==> src/rtl/demux_pkg.sv <==
// Shared definitions for the demux32 serial capture block.
//   WIDTH   : captured word width (must equal 2**SEL_W)
//   SEL_W   : width of the bit pointer / addressed-mode select
//   state_e : capture FSM states (PAR is only reached when DEMUX32_PARITY_CHK_EN is defined)
package demux_pkg;

  localparam int unsigned WIDTH = 32;
  localparam int unsigned SEL_W = 5;

  typedef enum logic [1:0] {
    IDLE = 2'd0,
    FILL = 2'd1,
    PAR  = 2'd2
  } state_e;

endpackage

==> src/rtl/bit_ptr_ctr.sv <==
// Wrap-around bit pointer with synchronous clear and count enable.
// Shared between the serializer-side mux select and the capture-side demux.
//   clk_i  : clock, rising edge
//   rst_ni : synchronous active-low reset
//   clr_i  : synchronous clear to zero (wins over en_i)
//   en_i   : advance by one, wrapping 2**W-1 -> 0
//   cnt_o  : current pointer value
module bit_ptr_ctr #(
  parameter int unsigned W = 5
) (
  input  logic         clk_i,
  input  logic         rst_ni,
  input  logic         clr_i,
  input  logic         en_i,
  output logic [W-1:0] cnt_o
);

  logic [W-1:0] cnt_q, cnt_d;

  always_comb begin
    cnt_d = cnt_q;
    if (clr_i) begin
      cnt_d = '0;
    end else if (en_i) begin
      cnt_d = cnt_q + W'(1);
    end
  end

  always_ff @(posedge clk_i) begin
    if (!rst_ni) begin
      cnt_q <= '0;
    end else begin
      cnt_q <= cnt_d;
    end
  end

  assign cnt_o = cnt_q;

endmodule

==> src/rtl/demux32_deser.sv <==
// Serial-to-parallel capture: collects an LSB-first serial word into a shadow register and
// commits it to a held output with a one-cycle frame_valid pulse. An addressed mode writes a
// single frame_out bit selected by sel (registered 1-to-32 demux).
// Optional build macro DEMUX32_PARITY_CHK_EN: an even-parity bit follows bit 31 and the
// commit happens on the parity bit; parity_err reports the check. Otherwise parity_err = 0.
//   clk         : clock, rising edge
//   rst_n       : synchronous active-low reset
//   din         : serial data bit
//   din_valid   : din valid this cycle
//   addr_mode   : 1 = addressed write at sel, 0 = auto-increment capture
//   sel         : bit index for addressed writes
//   clear       : drop the partial frame (shadow and pointer to zero)
//   frame_out   : last committed word (held)
//   frame_valid : one-cycle pulse after a completed frame commits
//   bit_ptr     : next shadow bit position
//   busy        : partial auto-mode frame held
//   parity_err  : parity result of the last committed frame
module demux32_deser #(
  parameter int unsigned WIDTH = demux_pkg::WIDTH,
  parameter int unsigned SEL_W = demux_pkg::SEL_W
) (
  input  logic             clk,
  input  logic             rst_n,
  input  logic             din,
  input  logic             din_valid,
  input  logic             addr_mode,
  input  logic [SEL_W-1:0] sel,
  input  logic             clear,
  output logic [WIDTH-1:0] frame_out,
  output logic             frame_valid,
  output logic [SEL_W-1:0] bit_ptr,
  output logic             busy,
  output logic             parity_err
);

  import demux_pkg::*;

  state_e           state_q, state_d;
  logic [WIDTH-1:0] shadow_q, shadow_d;
  logic [WIDTH-1:0] frame_q, frame_d;
  logic             fv_q, fv_d;
  logic [SEL_W-1:0] ptr;
  logic             auto_wr, addr_wr, last_bit;

  // clear drops any same-cycle write, auto or addressed.
  assign auto_wr  = din_valid & ~addr_mode & ~clear;
  assign addr_wr  = din_valid &  addr_mode & ~clear;
  assign last_bit = (ptr == SEL_W'(WIDTH - 1));

  // Pointer holds at 0 while waiting for the parity bit.
  bit_ptr_ctr #(
    .W (SEL_W)
  ) u_ptr (
    .clk_i  (clk),
    .rst_ni (rst_n),
    .clr_i  (clear),
    .en_i   (auto_wr && (state_q != PAR)),
    .cnt_o  (ptr)
  );

`ifdef DEMUX32_PARITY_CHK_EN
  logic perr_q, perr_d;
`endif

  always_comb begin
    state_d  = state_q;
    shadow_d = shadow_q;
    frame_d  = frame_q;
    fv_d     = 1'b0;
`ifdef DEMUX32_PARITY_CHK_EN
    perr_d   = perr_q;
`endif
    if (clear) begin
      shadow_d = '0;
      state_d  = IDLE;
    end else if (addr_wr) begin
      frame_d[sel] = din;
    end else if (auto_wr) begin
`ifdef DEMUX32_PARITY_CHK_EN
      if (state_q == PAR) begin
        // din is the even-parity bit: any odd total over data+parity is an error.
        frame_d  = shadow_q;
        perr_d   = ^{shadow_q, din};
        fv_d     = 1'b1;
        shadow_d = '0;
        state_d  = IDLE;
      end else begin
        shadow_d[ptr] = din;
        state_d       = last_bit ? PAR : FILL;
      end
`else
      if (last_bit) begin
        // Last bit bypasses the shadow and lands directly in the committed word.
        frame_d            = shadow_q;
        frame_d[WIDTH-1]   = din;
        fv_d               = 1'b1;
        shadow_d           = '0;
        state_d            = IDLE;
      end else begin
        shadow_d[ptr] = din;
        state_d       = FILL;
      end
`endif
    end
  end

  always_ff @(posedge clk) begin
    if (!rst_n) begin
      state_q  <= IDLE;
      shadow_q <= '0;
      frame_q  <= '0;
      fv_q     <= 1'b0;
`ifdef DEMUX32_PARITY_CHK_EN
      perr_q   <= 1'b0;
`endif
    end else begin
      state_q  <= state_d;
      shadow_q <= shadow_d;
      frame_q  <= frame_d;
      fv_q     <= fv_d;
`ifdef DEMUX32_PARITY_CHK_EN
      perr_q   <= perr_d;
`endif
    end
  end

  assign frame_out   = frame_q;
  assign frame_valid = fv_q;
  assign bit_ptr     = ptr;
  assign busy        = (state_q != IDLE);
`ifdef DEMUX32_PARITY_CHK_EN
  assign parity_err  = perr_q;
`else
  assign parity_err  = 1'b0;
`endif

endmodule

==> config.mk <==
export PLATFORM = ihp-sg13g2
export DESIGN_NAME = demux32_deser
export DESIGN_NICKNAME = d
export VERILOG_FILES = /design/src/rtl/demux_pkg.sv /design/src/rtl/bit_ptr_ctr.sv /design/src/rtl/demux32_deser.sv
export SDC_FILE = /design/constraint.sdc
export NUM_CORES = 1
export LEC_CHECK = 0
export BUFFER_PORTS_ARGS = -buffer_cell sg13g2_buf_4
export CAP_MARGIN = 20
export CORE_MARGIN = 25
export CORE_UTILIZATION = 30
export DETAILED_ROUTE_END_ITERATION = 8
export PLACE_DENSITY = 0.55
export RECOVER_POWER = 25
export SYNTH_ARGS = -nofsm -noshare
export SYNTH_HDL_FRONTEND = slang
export SYNTH_SLANG_ARGS = --single-unit
==> constraint.sdc <==
create_clock -name clk -period 1.6 [get_ports clk]
set_clock_uncertainty 0.15 [all_clocks]
set_input_delay 0.08 -clock clk [delete_from_list [all_inputs] [get_ports clk]]
set_output_delay 0.08 -clock clk [all_outputs]
set_load 0.01 [all_outputs]
== Word-level counts from Yosys, hierarchy flattened ==
Cells that the tools add are included.

* Input bits: 11
* Register bits: 72
* Logic and storage cells: 43
* Output and inout port bits: 40

* Eq/ne operators: 2
* Mux-type cells: 12
* Reductions and logical operators: 10
* Add/sub/neg operators: 1
* $lt $le $gt $ge: 4
* Bitwise operators: 9

{| class="wikitable"
|+ Operators with widths
! cell !! count
|-
| two-way mux 32 bit || 4
|-
| bitwise mux 32 bit || 2
|-
| < comparator 5 x 6 -> 1 bit (second input constant) || 2
|-
| demux 1 bit (select 5 bit) || 2
|-
| greater-or-equal comparator 5 x 1 -> 1 bit (second input constant) || 2
|-
| nonzero test 2 bit || 3
|-
| adder 5 x 1 -> 5 bit (second input constant) || 1
|-
| == test 5 bit (second input constant) || 1
|-
| inverter 1 bit || 5
|-
| AND 1 bit || 4
|-
| two-way mux 1 bit || 4
|-
| OR reduction 4 bit || 1
|-
| logical AND 1 bit || 3
|-
| AND reduction 3 bit || 1
|-
| != test 2 bit (second input constant) || 1
|-
| AND reduction 2 bit || 1
|-
| OR reduction 2 bit || 1
|}

== Depth between registers and ports, before layout ==
Gate-level depths: netlist of the first run.

* Depth in word-level cells: 6
* Gate-level depth with buffers: 8
* Gate-level depth less buffers: 5

== Cells and area by module ==
From an unflattened synthesis of the first run, not the netlist that was laid out.

* Cell total of the unflattened synthesis: 452
* Area, all modules: 7,165.7 um^2

{| class="wikitable"
|+ Modules (own cells, without submodules)
! module !! seq. area each (um^2) !! area each (um^2) !! instances !! cells each
|-
| demux32_deser || 3,184.3 || 6,737.5 || 1 || 429
|-
| bit_ptr_ctr || 244.9 || 428.2 || 1 || 23
|}

== Worst setup path before layout of the first run ==
Ideal clock, no wire load.

* Path kind: reg2reg
* Start: reg u_ptr.cnt_q[3] (netlist: u_ptr.cnt_o[3])
* End: reg frame_q[18] (netlist: frame_out[18])
* Setup slack: 0.361 ns
* Cell stages (with the launch flop): 9
* Library setup time: 0.119 ns
* Required time: 1.331 ns
* Clock period less this slack: 1.239 ns
* Path buffers: 3
* Arrival time: 0.970 ns
* Cells stage by stage: dfrbpq_1 -> buf_8 -> nand2_2 -> or4_1 -> buf_4 -> buf_4 -> o21ai_1 -> nand3_1 -> nor2b_1

* Word-level cells in the longest chain between the ends: 3

{| class="wikitable"
|+ RTL lines
! item !! line !! text
|-
| from (decl) || bit_ptr_ctr.sv:18 || <nowiki>logic [W-1:0] cnt_q, cnt_d;</nowiki>
|-
| from (signal assigned) || bit_ptr_ctr.sv:33 || <nowiki>cnt_q <= cnt_d;</nowiki>
|-
| == test 5 bit || demux32_deser.sv:48 || <nowiki>assign last_bit = (ptr == SEL_W'(WIDTH - 1));</nowiki>
|-
| nonzero test 2 bit (no line) || - ||
|-
| AND reduction 3 bit (no line) || - ||
|-
| to (signal assigned) || demux32_deser.sv:119 || <nowiki>frame_q <= frame_d;</nowiki>
|-
| to (decl) || demux32_deser.sv:40 || <nowiki>logic [WIDTH-1:0] frame_q, frame_d;</nowiki>
|}

Every way passes these cells.
A chain may end at the register's enable or synchronous reset.

== Worst setup path in the final report of the first run ==
* Start: in clear
* End: reg frame_q[14] (netlist: frame_out[14])

* Word-level cells in the longest chain between the ends: 4
* Elaborated cells between the ends (all ways): 7
* Those cells by class: 1 x mux; 3 x bitwise; 3 x reduce/logical

{| class="wikitable"
|+ RTL lines
! item !! line !! text
|-
| from (decl) || demux32_deser.sv:28 || <nowiki>input logic clear,</nowiki>
|-
| inverter 1 bit (no line) * || - ||
|-
| AND 1 bit, on equally long branches || demux32_deser.sv:47, demux32_deser.sv:46 ||
|-
| nonzero test 2 bit (no line) || - ||
|-
| AND reduction 3 bit (no line) || - ||
|}

Mark *: on every way between the ends. The rest lies on a longest branch, timed or not.

==> flow_summary.toml, run 1 <==
[outcome]
outcome = "finished, violations left"
violations = "max-fanout violations"

[timing]
slew_violations = 0
rsz0062_at_grt = "no"
slew_headroom_pct = 87.9
fmax_mhz = 663
min_period_ns = 1.51
layout_setup_ws_ns = 0.0918
period_share_pct = 94.3
hold_viol_final = 0
setup_violations = 0
drv_fanout = 1
worst-slew-pin-transition_ns = 0.303
setup-tns-final_ns = 0

[power_and_ir_drop]
leakage_nw = 974
vdd.ir_drop.worst_mv = 34.9
p_per_area_nw_per_um2 = 508

[synth]
synth_area_per_cell_sq_um = 15.3
yosysMostFrequentCell = "dfrbpq_1"
syn-instance-count = 484
synthTopCellsByCount = "dfrbpq_1, a21oi_1, nand3_1, o21ai_1, nand2_1"
yosys.area.top_type_share_pct = 46.4
synth_area_leader_cell = "dfrbpq_1"
synth_cell_types = 35
syn_area_sq_um = 7390
yosys_most_used_dff = "dfrbpq_1"
yosysSeqAreaShare_pct = 46.4
synthTopCellsByArea = "dfrbpq_1, a21oi_1, nand3_1"
yosysWarnings = 1
synth_seq_cells = 70

[global_routing]
antenna_found_initial = 0
grt-ovfl-total = 0
grt_max_degree = 17
first_global_vias = 3775
grt_pass1_wl_mm = 25.7
grt_usage_pct = 5.41

[place]
port_buffers = 49
dp_hpwl_mm = 13.4
pre_cts_ws_ns = 0.148
place_congestion = 0.498

[cts]
clock_path_buffers = 2
cts_tree = "built"
clock_sinks = 70
cts.repair.resized = 0
path_clk_slew_ns = 0.03
htree_num_levels = 4
cts_root_buf = "buf_8"
clk_latency_ns = 0.30
cts_inserted_buffers = 17

[finish]
final_nets = 644
drive_gt1_share_pct = 9.98
syn2layout_area_growth_pct = 25.3
diodes = 0

[worst_setup_path]
arrival_ns = 1.54
slowest_delay_ns = 0.37
r2r_end = "frame_out[14]"
worstSetupPathType = "in -> reg"
cp_num_buf_inv = 4
r2r_start = "u_ptr.cnt_o[3]"
r2r_slack_ns = 0.17
cp-end-kind = "flip-flop"
critPathTopFamily = "buffers and inverters"
startpoint_type = "input pin"
path_depth = 9
crit_chain = "dlygate4sd3_1 -> buf_4 -> nand2b_2 -> or4_1 -> buf_2 -> buf_1 -> o21ai_1 -> or2_1 -> and3_1"
cpMaxStageDelayCell = "dlygate4sd3_1"
required_ns = 1.64
crit_fanout = 8
r2r_cells = 7

[route]
drt_pre_antenna_iters = 4
drtAntennaViolNets = 0
drt_iter0_drc = 180
drcViolationCount = 0
viasPerCell = 5.95
wirelength_mm = 17.0
wl_per_cell_microns = 26.4
vias = 3817

[die]
fp.coreArea_sq_um = 24300
die_w_microns = 207
num_io_pins = 51
taps = 0
std_cell_rows = 41
design.die.area_sq_um = 42800
die_h_microns = 207
start_util_pct = 30.5

[flow_run]
cap_violations = 0

[worst_hold_path]
worstHoldStart = "addr_mode"
whs_endpoint = "frame_out[7]"
whs_path_depth = 4
hold_path.class = "in -> reg"
## cells by family after synthesis
group / share of synthesized area [%]
xor gates and xnor gates: 0.786
and+or+nand+nor: 25.1
other: 0.196
DFF: 46.4
AOI/OAI and AO/OA: 18.5
muxes: 0.736
buffers and inverters: 8.27
## routing by layer
metal | GRT usage [%] | routed length [microns] | part of all wire [%] | up-vias
Metal2 | 13.1 | 8840 | 52 | 1768
Metal4 | 0 | 335 | 2.0 | 0
Metal5 | 0 | 0 | 0 | -
Metal3 | 8.98 | 7770 | 46 | 59
Metal1 | - | - | - | 1990
## worst register-to-register path, stage by stage, from the launching register on
cell and delay, ns:
dfrbpq_1 0.25, nand2_2 0.13, or4_1 0.24, buf_2 0.13, buf_1 0.15, o21ai_1 0.08, or2_1 0.10, and3_1 0.11
## placed cells by master, fill, tap and decap left out, types with 8 or more instances in the layout
cell type  count
tiehi         70
nand3_1       53
nand4_1       10
inv_1         24
nor3_2         8
a21oi_1       59
nand2b_1      14
o21ai_1       52
a22oi_1       23
nor2_1        24
nor2b_1       12
dfrbpq_1      70
buf_4         23
buf_1         69
buf_16        16
and2_1         9
nand2_1       42
## sequential cells by signal, summed over array words and instances, names as in the netlist
register / cells
u_ptr.cnt_o: 5
shadow_q: 31
state_q: 1
frame_valid: 1
frame_out: 32
## how the worst max path moves through the flow
stage / start / to / slack (ns)
finish: clear / frame_out[14] / 0.09
global route: clear / frame_out[25] / 0.02
CTS: clear / frame_out[20] / 0.06
detailed placement: clear / frame_out[20] / 0.15
global placement: clear / frame_out[31] / 0.18
floorplan: u_ptr.cnt_o[3] / frame_out[18] / 0.36
## stage by stage
| stage | hold WS, ns | cells | total power (W) | util [%] | cell area [sq um] |
|---|---|---|---|---|---|
| 6_report | 0.0302 | 641 | 0.00470 | 38.2 | 9260 |
| 5_1_grt | 0.0234 | 641 | 0.00483 | 38.2 | 9260 |
| 4_1_cts | 0.00981 | 640 | 0.00474 | 38.7 | 9390 |
| 3_5_place_dp | 0.122 | 606 | 0.00255 | 34.9 | 8480 |
| 3_3_place_gp | 0.127 | 606 | 0.00255 | 34.9 | 8480 |
| 2_1_floorplan | 0.0973 | 553 | 0.00251 | - | 7890 |
## cell type report
cell class | count | area, sq um
Multi-Input combinational cell | 348 | 3340
Tie cell | 71 | 515
Sequential cell | 70 | 3430
Clock buffer | 17 | 749
Timing Repair Buffer | 110 | 1100
Clock inverter | 10 | 54.4
Inverter | 15 | 83.5
Fill cell | 1573 | 15000
## what timing repair did
item / in CTS / in global routing
endpoints found under the hold margin: 32 / 0
setup buffers: 0 / 1
hold buffers: 7 / 0
endpoints found under the setup margin: 0 / 2
## power breakdown
part           internal [W]  total [W]  switching, W
clock network       0.00151    0.00216      0.000642
logic             0.0000564   0.000168      0.000112
registers           0.00238    0.00238    0.00000201
total               0.00395    0.00470      0.000755
(Power assumes the default switching activity.)
==> run 2: changes to the inputs <==
--- a/config.mk
+++ b/config.mk
@@ -8,10 +8,11 @@
 export BUFFER_PORTS_ARGS = -buffer_cell sg13g2_buf_4
 export CAP_MARGIN = 20
 export CORE_MARGIN = 25
-export CORE_UTILIZATION = 30
+export CORE_UTILIZATION = 37
 export DETAILED_ROUTE_END_ITERATION = 8
-export PLACE_DENSITY = 0.55
+export PLACE_DENSITY = 0.64
 export RECOVER_POWER = 25
 export SYNTH_ARGS = -nofsm -noshare
 export SYNTH_HDL_FRONTEND = slang
+export SYNTH_HIERARCHICAL = 1
 export SYNTH_SLANG_ARGS = --single-unit
==> run 2 against run 1 <==
Compared with the run above: the flow still finishes with violations (max-fanout violations); global-route usage is 0.89 points higher; highest routed layer unchanged; clock power hardly changed; critical path depth stayed put.
==> flow_summary.toml, run 2 <==
[finish]
largest_reg_flops = 32
final_common_cell = "o21ai_1"
layout_common_cells = "o21ai_1, dfrbpq_1, tiehi, buf_1, a21oi_1"
diodes = 0
drive_gt1_share_pct = 10.2
syn2layout_area_growth_pct = 26.2
final_nets = 621

[flow_run]
cap_violations = 0

[outcome]
violations = "max-fanout violations"
outcome = "finished, violations left"

[synth]
yosysSeqAreaShare_pct = 47.9
yosysWarnings = 4
yosysMostFrequentCell = "o21ai_1"
synthTopCellsByCount = "o21ai_1, dfrbpq_1, a21oi_1, a22oi_1, nand2_1"
syn-instance-count = 452
synthTopCellsByArea = "dfrbpq_1, o21ai_1, a21oi_1"
yosys.area.top_type_share_pct = 47.9
synth_seq_cells = 70
synth_cell_types = 36
synth_area_leader_cell = "dfrbpq_1"
syn_area_sq_um = 7170
yosys_most_used_dff = "dfrbpq_1"
synth_area_per_cell_sq_um = 15.9

[global_routing]
first_global_vias = 3808
grt_pass1_wl_mm = 25.4
top_usage_layer = "Metal2"
metal3_usage_pct = 10.1
metal2_usage_pct = 15.4
grt_max_degree = 17
antenna_found_initial = 0
grt_use_metal4_pct = 0.285
grt-ovfl-total = 0
grt_usage_pct = 6.30

[route]
wirelength_mm = 16.5
drt_iter0_drc = 207
drcViolationCount = 0
drtAntennaViolNets = 0
viasPerCell = 6.18
vias = 3821
drt_pre_antenna_iters = 4
wl_per_cell_microns = 26.8

[cts]
cts_hold_buffers = 6
path_clk_slew_ns = 0.03
cts_inserted_buffers = 17
cts_root_buf = "buf_8"
cts_setup_buffers = 0
clock_sinks = 70
cts_tree = "built"
clk_latency_ns = 0.31
clock_path_buffers = 2
htree_num_levels = 4
cts.repair.resized = 0

[timing]
setup-tns-final_ns = 0
min_period_ns = 1.45
worst-slew-pin-transition_ns = 0.330
fmax_mhz = 690
rsz0062_at_grt = "no"
drv_fanout = 1
slew_violations = 0
period_share_pct = 90.6
slew_headroom_pct = 86.8
setup_violations = 0
hold_viol_final = 0

[worst_setup_path]
cp-end-kind = "flip-flop"
arrival_ns = 1.47
crit_fanout = 8
required_ns = 1.62
worstSetupPathType = "in -> reg"
startpoint_type = "input pin"

[die]
die_h_microns = 189
start_util_pct = 38.0
num_io_pins = 51
die_w_microns = 189
design.die.area_sq_um = 35800
taps = 0
std_cell_rows = 36
fp.coreArea_sq_um = 18900

[power_and_ir_drop]
vdd.ir_drop.worst_mv = 7.52
p_per_area_nw_per_um2 = 518
p_total_w = 0.00469
leakage_nw = 659

[place]
port_buffers = 49
place_congestion = 0.518
dp_hpwl_mm = 13.2

[worst_hold_path]
hold_path.class = "in -> reg"
[run 2: changes by cell type in the layout (fill, tap and decap cells not counted), sizes merged, moves of 6 or more]
cell    change
a22oi       +9
inv         -9
nand2      -15
nand2b      -6
nand3      -33
nor2        +7
nor3       -10
o21ai      +52
[run 2: area by class of cell]
type                    count  area, sq um
tie cells                  71          515
clock buffers              17          749
fillers                  1136         9830
flip-flops and latches     70         3430
inverters                   6         32.7
multi-input cells         342         3240
repair buffers            102         1020
clock inverters            10         54.4
[run 2: per-stage QoR]
stage	cell area, sq um	cells	setup WS (ns)	hold slack, ns	util (%)
finish	9050	618	0.150	0.0276	47.9
global route	9050	618	0.0799	0.0474	47.9
CTS	9210	618	0.173	0.0137	48.8
detailed placement	8310	585	0.230	0.137	44.0
global placement	8310	585	0.263	0.133	44.0
floorplan	7660	520	0.323	0.0811	-
[run 2: final timing paths]
path | startpoint | to | slack [ns] | cells past startpoint
max | clear | shadow_q[4] | 0.15 | 9
min | addr_mode | state_q[0] | 0.03 | 5
max reg2reg | u_ptr/cnt_o[1] | shadow_q[6] | 0.17 | 6
min reg2reg | frame_out[31] | frame_out[31] | 0.14 | 2
[run 2: logic make-up after synthesis]
| group | Yosys count | share of synthesized area, % |
|---|---|---|
| flip-flops | 70 | 47.9 |
| AND/OR/NAND/NOR | 135 | 17.4 |
| other | 3 | 0.304 |
| AO/OA/AOI/OAI | 199 | 26.2 |
| buffers and inverters | 37 | 6.58 |
| multiplexers | 1 | 0.253 |
| XOR/XNOR | 7 | 1.42 |
[run 2: worst max-delay path: stages]
cell and delay [ns]:
dlygate4sd3_1 0.36, buf_4 0.09, nand2b_2 0.18, nor2_2 0.14, buf_2 0.17, nor2_2 0.10, buf_1 0.16, o21ai_1 0.13
o21ai_1 0.06
[run 2: power by group]
part	internal (W)	switching, W
logic	0.0000512	0.000107
clock network	0.00151	0.000638
registers	0.00238	0.00000193
[run 2: layer usage]
layer | vias up | routed length, microns
Metal2 | 1759 | 8270
Metal4 | 0 | 803
Metal1 | 1943 | -
Metal3 | 119 | 7470
Metal5 | - | 0
==> run 3: changes to the inputs <==
--- a/config.mk
+++ b/config.mk
@@ -10,9 +10,8 @@
 export CORE_MARGIN = 25
 export CORE_UTILIZATION = 37
 export DETAILED_ROUTE_END_ITERATION = 8
-export PLACE_DENSITY = 0.64
+export PLACE_DENSITY = 0.61
 export RECOVER_POWER = 25
 export SYNTH_ARGS = -nofsm -noshare
 export SYNTH_HDL_FRONTEND = slang
-export SYNTH_HIERARCHICAL = 1
 export SYNTH_SLANG_ARGS = --single-unit
==> run 3 against run 2 <==
Compared with the run above: the run still ends with max-fanout violations unresolved; power grew 0.29%; sequential power about the same; sequential cell count did not move; combinational power grew 6%; global-route usage down 0.35 points; register-to-register slack improved by 0.03 ns; sequential share of layout area shrank 1.1 points; routed wire length is 2.1% lower; largest cell class unchanged; cell count is 3.6% higher; worst hold slack better by 0.0026 ns; critical path depth is the same.
==> flow_summary.toml, run 3 (synthesis gave the netlist of run 1 again) <==
[worst_setup_path]
crit_fanout = 8
r2r_start = "u_ptr.cnt_o[0]"
critPathTopFamily = "buffers and inverters"
startpoint_type = "input pin"
worstSetupPathType = "in -> reg"
r2r_slack_ns = 0.20
crit_chain = "dlygate4sd3_1 -> buf_4 -> nand2b_2 -> or4_2 -> buf_2 -> buf_2 -> o21ai_1 -> o21ai_1 -> a21oi_1"
arrival_ns = 1.56
r2r_cells = 7
cp-end-kind = "flip-flop"
r2r_end = "frame_out[30]"
cp_num_buf_inv = 4
required_ns = 1.62
cpMaxStageDelayCell = "dlygate4sd3_1"
slowest_delay_ns = 0.37

[timing]
fmax_mhz = 650
hold_viol_final = 0
worst-slew-pin-transition_ns = 0.323
period_share_pct = 96.2
slew_violations = 0
min_period_ns = 1.54
slew_headroom_pct = 87.1
setup_violations = 0
setup-tns-final_ns = 0
hold_ws_ns = 0.0301
rsz0062_at_grt = "no"
drv_fanout = 1

[route]
vias = 3820
drtAntennaViolNets = 0
drt_iter0_drc = 172
wl_per_cell_microns = 25.3
wirelength_mm = 16.2
drt_pre_antenna_iters = 4
drcViolationCount = 0
viasPerCell = 5.97

[cts]
cts_root_buf = "buf_8"
clock_path_buffers = 2
clk_latency_ns = 0.29
path_clk_slew_ns = 0.03
htree_num_levels = 4
clock_sinks = 70
cts_tree = "built"
cts_inserted_buffers = 17

[finish]
diodes = 0
syn2layout_area_growth_pct = 25.9
largest_reg_flops = 32
drive_gt1_share_pct = 10.9
final_nets = 643
seq_area_sq_um = 3430
fin_util_pct = 47.3
layout_common_cells = "dfrbpq_1, tiehi, a21oi_1, buf_1, nand3_1"
nFillCells = 1155
design_area_sq_um = 9310
final_cells = 640
multi_input_area_sq_um = 3340

[worst_hold_path]
worstHoldStart = "addr_mode"
hold_path.class = "in -> reg"
whs_path_depth = 5
whs_endpoint = "frame_out[11]"

[global_routing]
grt-ovfl-total = 0
first_global_vias = 3761
grt_usage_pct = 5.95
grt_max_degree = 17
grt_pass1_wl_mm = 24.9
antenna_found_initial = 0

[power_and_ir_drop]
power_frac_clock_pct = 45.8
pwr-share-comb_pct = 3.6
p_sw_share_pct = 16.1
leakage_nw = 699
p_per_area_nw_per_um2 = 505
p_seq_share_pct = 50.6
vdd.ir_drop.worst_mv = 4.83
switchingPower_w = 0.000755
p_int_w = 0.00395

[flow_run]
cap_violations = 0

[die]
die_h_microns = 191
fp.coreArea_sq_um = 19700
start_util_pct = 37.6
std_cell_rows = 37
die_w_microns = 191
design.die.area_sq_um = 36600
num_io_pins = 51
taps = 0

[place]
dp_hpwl_mm = 12.8
port_buffers = 49
placed_cells = 603
dpl_cell_area_sq_um = 8460
place_congestion = 0.523

[outcome]
outcome = "finished, violations left"
violations = "max-fanout violations"
==> run 3: cell types whose count changed in the layout (fill, tap and decap cells not counted), sizes merged, moves of 4 or more <==
cell	change
o21ai	-52
nand3	+33
nand2	+15
nor3	+10
a22oi	-9
inv	+9
nor2	-7
nand2b	+6
a221oi	+5
dlygate4sd2	+5
nand4	+5
and3	+4
==> run 3: metal layers <==
metal   up-vias  GRT usage (%)  routed length [microns]
Metal2     1741           14.5                     8000
Metal1     1989              -                        -
Metal5        -              0                        0
Metal4        0              0                      622
Metal3       90           9.83                     7570
==> run 3: worst max-delay path by stage <==
stage	slack, ns	cells after the start	from	end
after floorplan	0.36	8	u_ptr.cnt_o[3]	frame_out[18]
after global placement	0.15	7	clear	frame_out[31]
after detailed placement	0.11	7	clear	frame_out[31]
after CTS	0.02	8	clear	frame_out[31]
after global routing	0.009	9	clear	frame_out[22]
final	0.06	9	clear	frame_out[30]
==> run 3: layout make-up <==
class	instances	share of cell area [%]
clock buffers	17	8.05
inverters	15	0.897
repair buffers	109	12.2
clock inverters	10	0.585
flip-flops and latches	70	36.8
tie cells	71	5.54
multi-input cells	348	35.9
==> run 3: what timing repair did <==
item                                    in CTS  in global routing
gates resized for setup                      0                  2
hold endpoints to repair                    27                  0
endpoints found under the setup margin       0                 12
setup buffers                                0                  1
hold buffers                                 9                  0
==> run 3: power groups by stage <==
stage / registers, W / logic, W / clock network, W
final: 0.00238 / 0.000168 / 0.00216
after global routing: 0.00238 / 0.000185 / 0.00227
after CTS: 0.00238 / 0.000166 / 0.00218
after detailed placement: 0.00240 / 0.000152 / 0
after global placement: 0.00240 / 0.000151 / 0
after floorplan: 0.00240 / 0.000113 / 0
==> run 3: worst register-to-register path, delay by kind of cell, from the launching register on <==
| family | cells | stage delay [ns] |
|---|---|---|
| DFF | 1 | 0.25 |
| AOI/OAI and AO/OA | 3 | 0.21 |
| buffers and inverters | 2 | 0.24 |
| and+or+nand+nor | 2 | 0.43 |
==> run 3: per-stage QoR <==
step	worst slack, ns	power [W]
floorplan	0.361	0.00251
global placement	0.155	0.00255
detailed placement	0.107	0.00255
CTS	0.0161	0.00473
global route	0.00931	0.00483
finish	0.0611	0.00470
